### config.mk
export PLATFORM = asap7
export DESIGN_NAME = id_stage
export DESIGN_NICKNAME = d
export VERILOG_FILES = /design/src/rtl/id_stage.sv
export SDC_FILE = /design/constraint.sdc
export NUM_CORES = 2
export LEC_CHECK = 0
export BUFFER_PORTS_ARGS = -buffer_cell BUFx2_ASAP7_75t_R
export CORE_MARGIN = 1.2
export CORE_UTILIZATION = 34
export CORNER = BC
export CTS_CLUSTER_SIZE = 8
export DETAILED_ROUTE_END_ITERATION = 8
export SYNTH_ARGS = -nofsm -noshare
export SYNTH_HDL_FRONTEND = slang
export SYNTH_SLANG_ARGS = --single-unit
### constraint.sdc
# times in ps, capacitances in fF
create_clock -name clk -period 310 [get_ports clk]
set_clock_uncertainty 20 [all_clocks]
set_input_delay 31 -clock clk [delete_from_list [all_inputs] [get_ports clk]]
set_output_delay 31 -clock clk [all_outputs]
set_load 0.5 [all_outputs]
### src/rtl/id_stage.sv
// Instruction-decode stage of a 5-stage MIPS pipeline: decode, register file read/write,
// load-use hazard detection and the ID/EX pipeline register.
module id_stage #(
    parameter int unsigned DATA_W    = 32,
    parameter bit          BYPASS_WB = 1'b1
) (
    input  logic              clk,
    input  logic              rst_n,
    input  logic              if_id_valid,
    input  logic [31:0]       npc_in,
    input  logic [31:0]       instr_in,
    input  logic              flush,
    input  logic              wb_regwrite,
    input  logic [4:0]        wb_rd,
    input  logic [DATA_W-1:0] wb_data,
    output logic              stall,
    output logic              id_ex_valid,
    output logic [1:0]        ctl_wb,
    output logic [2:0]        ctl_m,
    output logic [3:0]        ctl_ex,
    output logic [31:0]       npc_out,
    output logic [DATA_W-1:0] rd1,
    output logic [DATA_W-1:0] rd2,
    output logic [31:0]       imm_ext,
    output logic [4:0]        rt_out,
    output logic [4:0]        rd_out,
    output logic              illegal
);

    localparam int unsigned NREGS = 32;
    localparam int unsigned REG_AW = 5;

    localparam logic [5:0] OP_RTYPE = 6'h00;
    localparam logic [5:0] OP_LW    = 6'h23;
    localparam logic [5:0] OP_SW    = 6'h2B;
    localparam logic [5:0] OP_BEQ   = 6'h04;

    logic [5:0]        opcode;
    logic [REG_AW-1:0] rs;
    logic [REG_AW-1:0] rt;
    logic [REG_AW-1:0] rd;
    logic [31:0]       imm_sx;

    assign opcode = instr_in[31:26];
    assign rs     = instr_in[25:21];
    assign rt     = instr_in[20:16];
    assign rd     = instr_in[15:11];
    assign imm_sx = {{16{instr_in[15]}}, instr_in[15:0]};

    // Main control decode
    logic [1:0] dec_wb;
    logic [2:0] dec_m;
    logic [3:0] dec_ex;
    logic       dec_illegal;

    always_comb begin
        dec_wb      = 2'b00;
        dec_m       = 3'b000;
        dec_ex      = 4'b0000;
        dec_illegal = 1'b0;
        case (opcode)
            OP_RTYPE: begin
                dec_ex = 4'b1100;
                dec_wb = 2'b10;
            end
            OP_LW: begin
                dec_ex = 4'b0001;
                dec_m  = 3'b010;
                dec_wb = 2'b11;
            end
            OP_SW: begin
                dec_ex = 4'b0001;
                dec_m  = 3'b001;
            end
            OP_BEQ: begin
                dec_ex = 4'b0010;
                dec_m  = 3'b100;
            end
            default: dec_illegal = 1'b1;
        endcase
    end

    // Register file; r0 is never written and always reads zero
    logic [DATA_W-1:0] regs [NREGS];

    always_ff @(posedge clk or negedge rst_n) begin
        if (!rst_n) begin
            for (int i = 0; i < int'(NREGS); i++) begin
                regs[i] <= '0;
            end
        end else if (wb_regwrite && (wb_rd != '0)) begin
            regs[wb_rd] <= wb_data;
        end
    end

    logic [DATA_W-1:0] rs_data;
    logic [DATA_W-1:0] rt_data;

    // Read ports with optional write-through of the same-cycle writeback
    always_comb begin
        rs_data = regs[rs];
        rt_data = regs[rt];
        if (BYPASS_WB && wb_regwrite && (wb_rd == rs)) begin
            rs_data = wb_data;
        end
        if (BYPASS_WB && wb_regwrite && (wb_rd == rt)) begin
            rt_data = wb_data;
        end
        if (rs == '0) begin
            rs_data = '0;
        end
        if (rt == '0) begin
            rt_data = '0;
        end
    end

    // Load-use: a load in EX whose destination matches either source here
    logic load_in_ex;
    logic rt_match;

    assign load_in_ex = id_ex_valid & ctl_m[1];
    assign rt_match   = (rt_out == rs) | (rt_out == rt);
    assign stall      = if_id_valid & load_in_ex & rt_match & ~flush;

    logic bubble;
    assign bubble = flush | stall | ~if_id_valid;

    // ID/EX pipeline register
    always_ff @(posedge clk or negedge rst_n) begin
        if (!rst_n) begin
            id_ex_valid <= 1'b0;
            ctl_wb      <= 2'b00;
            ctl_m       <= 3'b000;
            ctl_ex      <= 4'b0000;
            npc_out     <= 32'h0;
            rd1         <= '0;
            rd2         <= '0;
            imm_ext     <= 32'h0;
            rt_out      <= '0;
            rd_out      <= '0;
            illegal     <= 1'b0;
        end else if (bubble) begin
            id_ex_valid <= 1'b0;
            ctl_wb      <= 2'b00;
            ctl_m       <= 3'b000;
            ctl_ex      <= 4'b0000;
            npc_out     <= 32'h0;
            rd1         <= '0;
            rd2         <= '0;
            imm_ext     <= 32'h0;
            rt_out      <= '0;
            rd_out      <= '0;
            illegal     <= 1'b0;
        end else begin
            id_ex_valid <= 1'b1;
            ctl_wb      <= dec_wb;
            ctl_m       <= dec_m;
            ctl_ex      <= dec_ex;
            npc_out     <= npc_in;
            rd1         <= rs_data;
            rd2         <= rt_data;
            imm_ext     <= imm_sx;
            rt_out      <= rt;
            rd_out      <= rd;
            illegal     <= dec_illegal;
        end
    end

endmodule

Yosys cells after proc, flatten, opt, wreduce, memory -nomap -nowiden
Cells that the tools add are included.
{"block": "totals", "register_bits": 1173, "input_bits": 106, "output_inout_bits": 150}
{"block": "classes", "magnitude_cmp": 4, "eq_ne": 7, "mux": 28, "bitwise_logic": 12, "n_reduce_logical": 10}
{"cell": "bitwise mux 1024 bit", "count": 1}
{"cell": "two-way mux 32 bit", "count": 13}
{"cell": "binary-select mux 32 bit (select 5 bit)", "count": 2}
{"cell": "demux 32 bit (select 5 bit)", "count": 1}
{"cell": "equality test 5 bit", "count": 4}
{"cell": "greater-or-equal comparator 6 bit (second input constant)", "count": 3}
{"cell": "inverter 5 -> 6 bit", "count": 3}
{"cell": "equality test 6 bit (second input constant)", "count": 2}
{"cell": "case mux 4 bit (3 select lines)", "count": 1}
{"cell": "zero test 5 bit", "count": 2}
{"cell": "two-way mux 5 bit", "count": 2}
{"cell": "case mux 3 bit (3 select lines)", "count": 1}
{"cell": "equality test 6 x 3 -> 1 bit (second input constant)", "count": 1}
{"cell": "zero test 6 bit", "count": 1}
{"cell": "less-than comparator 6 x 1 -> 1 bit (second input constant)", "count": 1}
{"cell": "nonzero test 5 bit", "count": 1}
{"cell": "AND 1 bit", "count": 4}
{"cell": "logical AND 1 bit", "count": 4}
{"cell": "two-way mux 4 bit", "count": 1}
{"cell": "case mux 2 bit (2 select lines)", "count": 1}
{"cell": "OR reduction 4 bit", "count": 1}
{"cell": "two-way mux 1 bit", "count": 3}
{"cell": "two-way mux 3 bit", "count": 1}
{"cell": "OR 1 bit", "count": 3}
{"cell": "3 further kinds", "count": 4}

Logic depth before layout (Yosys ltp)
{"block": "depth", "depth_word": 7, "mapped_depth": 10, "depth_no_buf": 6}

Worst setup path before layout
No wires, ideal clock.
{"block": "synth_path", "path_kind": "input to register", "startpoint": "input instr_in[16]", "endpoint": "register rd2[19]", "arrival_time_ps": 197.2, "required_time_ps": 275.3, "path_slack_ps": 78.0, "stages": 8, "path_cell_list": "BUFx4f BUFx4f XNOR2x2 AND4x1 AND3x2 BUFx4f BUFx4f OA31x2"}
{"block": "synth_via", "elab_chain_len": 7}
{"item": "start: declaration", "line_no": "11", "text": "input logic [31:0] instr_in,"}
{"item": "inverter 5 -> 6 bit (implied by the code) / equality test 5 bit (equally long branches)", "line_no": "102, 122"}
{"item": "binary-select mux 32 bit (select 5 bit) / OR 1 bit (equally long branches)", "line_no": "102, 122"}
{"item": "two-way mux 32 bit (implied by the code) / AND 1 bit (equally long branches) (2 in series)", "line_no": "102, 123"}
{"item": "two-way mux 32 bit / OR 1 bit (equally long branches)", "line_no": "106, 126"}
{"item": "two-way mux 32 bit / OR 1 bit (equally long branches)", "line_no": "112, 126"}
{"item": "two-way mux 32 bit (*)", "line_no": "142", "text": "end else if (bubble) begin"}
{"item": "end signal: assignment", "line_no": "161", "text": "rd2 <= rt_data;"}
{"item": "end: declaration", "line_no": "23", "text": "output logic [DATA_W-1:0] rd2,"}
Every way passes the cells marked *; elsewhere a longest branch is shown, timed or not. The select of a mux whose other input is x is not followed.
A chain may end at the register's enable or synchronous reset.

Worst setup path after layout
{"block": "layout_path", "startpoint": "register rt_out[4]", "endpoint": "output stall"}
{"block": "layout_via", "elab_chain_len": 4}
{"item": "start: declaration", "line_no": "25", "text": "output logic [4:0] rt_out,"}
{"item": "start signal: assignment", "line_no": "163", "text": "rt_out <= rt;"}
{"item": "equality test 5 bit", "line_no": "122", "text": "assign rt_match = (rt_out == rs) | (rt_out == rt);"}
{"item": "OR 1 bit (*)", "line_no": "122"}
{"item": "AND 1 bit (*) (2 in series)", "line_no": "123", "text": "assign stall = if_id_valid & load_in_ex & rt_match & ~flush;"}
{"item": "end: declaration", "line_no": "16", "text": "output logic stall,"}
Every way passes the cells marked *; elsewhere a longest branch is shown, timed or not.

==> results.toml <==
[global_routing]
first_global_vias = 71070
grt_pass1_wl_mm = 48.27
overflow = 0
grt_usage = 0.1243
grt_start_max_net_pins = 63

[timing]
fin_crit_ps = 340.2
tightest_slew_ps = 224.6
max-slew-margin-rel = 0.2982
report.final.slew_viol_count = 0
fmax_mhz = 2939
fin_setup_tns_ps = -52.55
layout_setup_ws_ps = -30.25
rsz0062_at_grt = "true"
fin_crit_sh = 1.098
hold_viol = 0
finalSetupViolCount = 10

[final_layout]
drive_gt1_frac = 0.3039
diodes = 0
final_common_cell = "AO21x1"
layout_common_cells = "AO21x1 (1490), DFFASRHQNx1 (1117), TIEHIx1 (1117)"
area_growth_pct = 19.98
nets = 9566

[detailed_routing]
routed_wl_mm = 34.61
wl_per_cell_um = 3.438
ant_nets = 0
vias_per_cell = 8.386
route.detailed.drc = 0
drt-pass1-iter-count = 5
drtIter0Drc = 2311
vias = 84410

[logic_synthesis]
yosysTopAreaCell = "DFFASRHQNx1"
ys_warn_count = 1
synth_seq_area_share = 0.4264
ys_types = 32
netlist.area_leader.share = 0.4264
synth_area_per_cell_um2 = 0.1309
ys_ff_latch = 1117
synth_top_flop_cell = "DFFASRHQNx1"
netlist_instances = 7588
yosys-top-cells-area = "DFFASRHQNx1 (43%), AO21x1 (13%), OA211x2 (9.6%)"
async_flop_share = 1.000
syn_area_um2 = 993.1

[floorplanning]
io_pins = 256
start_util = 0.3423
die_w_um = 56.45
row_count = 199
die-area_mm2 = 0.003186
fp.coreArea_mm2 = 0.002901
die_h_um = 56.45

[setup_path]
worstPathArrival_ps = 289
reg2reg_from = "rt_out[4]$_DFF_PN0_"
cp-end-kind = "output pin"
cp_data_required_time_ps = 259
crit_fanout = 2
worstReg2RegEnd = "rd2[13]$_DFF_PN0_"
criticalPathCategory = "register to output pin"
startpoint_type = "register"
reg2reg_depth = 11
r2r_slack_ps = -6

[clock_tree]
cts_tree = "done"
clkTransAtPathRegs_ps = 9
htree_levels = 4
clk_latency_ps = 100
cts_buffer_depth = 4
cts-root-buf = "BUFx16f"
clock_sinks = 1117
cts_made_buffers = 165

[power_and_ir_drop]
cellLeakagePower_nw = 639.5
ir_drop_v = 0.009104
power_density_mw_per_mm2 = 19300
finalPower_w = 0.02300

[status]
status = "complete, but fails checks"
violations = "negative setup slack"

[worst_hold_path]
min_from = "wb_data[14]"
holdPathEnd = "regs[494]$_DFFE_PN0P_"
holdPathStages = 6
hold_class = "input port to register"

[run]
cap_violations = 0

[placed_design]
hpwl_mm = 21.46
portBuffers = 255
gp_congestion = 0.6024
layer usage:
| metal | GRT usage | routed length [um] |
|---|---|---|
| M7 | 0 | 0 |
| M6 | 0 | 5 |
| M5 | 0.02900 | 1188 |
| M4 | 0.04133 | 5269 |
| M3 | 0.2517 | 16610 |
| M2 | 0.2860 | 11530 |
where the power goes:
group	internal, W	leakage (nW)	switching [W]
Combinational	0.00317	431	0.00247
Clock	0.00697	75.2	0.00259
Sequential	0.00649	133	0.00131
cell families after synthesis:
kind of cell / share of synthesized area
compound gates: 0.2689
xor+xnor: 0.003068
buf+inv: 0.08712
flops: 0.4264
other cells: 0.00004404
simple gates: 0.2145
area by class of cell:
| cell class | instances | area, um^2 |
|---|---|---|
| fillers | 13300 | 1710 |
| multi-input cells | 5055 | 483.4 |
| flip-flops and latches | 1117 | 423.4 |
| repair buffers | 1365 | 117.7 |
| clock buffers | 168 | 71.30 |
| tie cells | 1117 | 48.86 |
| inverters | 639 | 28.17 |
| well taps | 599 | 17.47 |
| clock inverters | 6 | 1.341 |
Yosys cell counts (all sizes together), types with 6 or more instances:
cell	number
AO221	43
NOR2	1063
NAND2	641
OR3	214
OR4	43
OAI21	13
XNOR2	19
INV	639
AND3	133
OAI22	53
BUF	776
AO21	1491
AND4	6
AOI211	20
OA31	35
OA21	138
OA211	816
OR2	142
DFFASRHQN	1117
AND2	170
flip-flops by register name, indices dropped and copies added (netlist names):
register     flops
ctl_ex           2
ctl_wb           1
id_ex_valid      1
illegal          1
rt_out           5
rd1             32
imm_ext         12
rd2             32
npc_out         32
regs           992
ctl_m            3
rd_out           4
how the worst max path moves through the flow:
stage / slack [ps] / startpoint / depth (start not counted) / endpoint
floorplan: 78 / instr_in[16] / 8 / rd2[19]$_DFF_PN0_
global placement: 11 / instr_in[22] / 8 / rd1[27]$_DFF_PN0_
detailed placement: 15 / instr_in[22] / 8 / rd1[27]$_DFF_PN0_
CTS: -45 / rt_out[4]$_DFF_PN0_ / 7 / stall
global route: -42 / rt_out[4]$_DFF_PN0_ / 7 / stall
finish: -30 / rt_out[4]$_DFF_PN0_ / 7 / stall
critical path: stages (launching register included):
cell and delay (ps):
DFFASRHQNx1 46, BUFx6f 17, XNOR2x2 33, OR5x1 31
AO21x2 23, BUFx12f 14, NOR2x2 6, BUFx3 12
timing repair:
item / in CTS / in global routing
gates resized for setup: 5 / 11
pin swaps: 3 / 3
hold buffers: 707 / 0
hold endpoints to repair: 1686 / 0
endpoints found under the setup margin: 1 / 34
setup buffers: 5 / 4
cloned: 2 / 3
per-stage QoR:
stage / area [um^2] / hold WS (ps) / worst slack, ps / instances / util
after floorplan: 1042 / -5.904 / 78.04 / 8704 / -
after global placement: 1065 / 21.70 / 11.13 / 9173 / 0.3672
after detailed placement: 1065 / 21.65 / 14.75 / 9173 / 0.3672
after CTS: 1191 / 0.05201 / -44.80 / 10060 / 0.4103
after global routing: 1192 / 10.55 / -41.81 / 10070 / 0.4107
final: 1192 / 16.03 / -30.25 / 10070 / 0.4107
(Power assumes the default switching activity.)
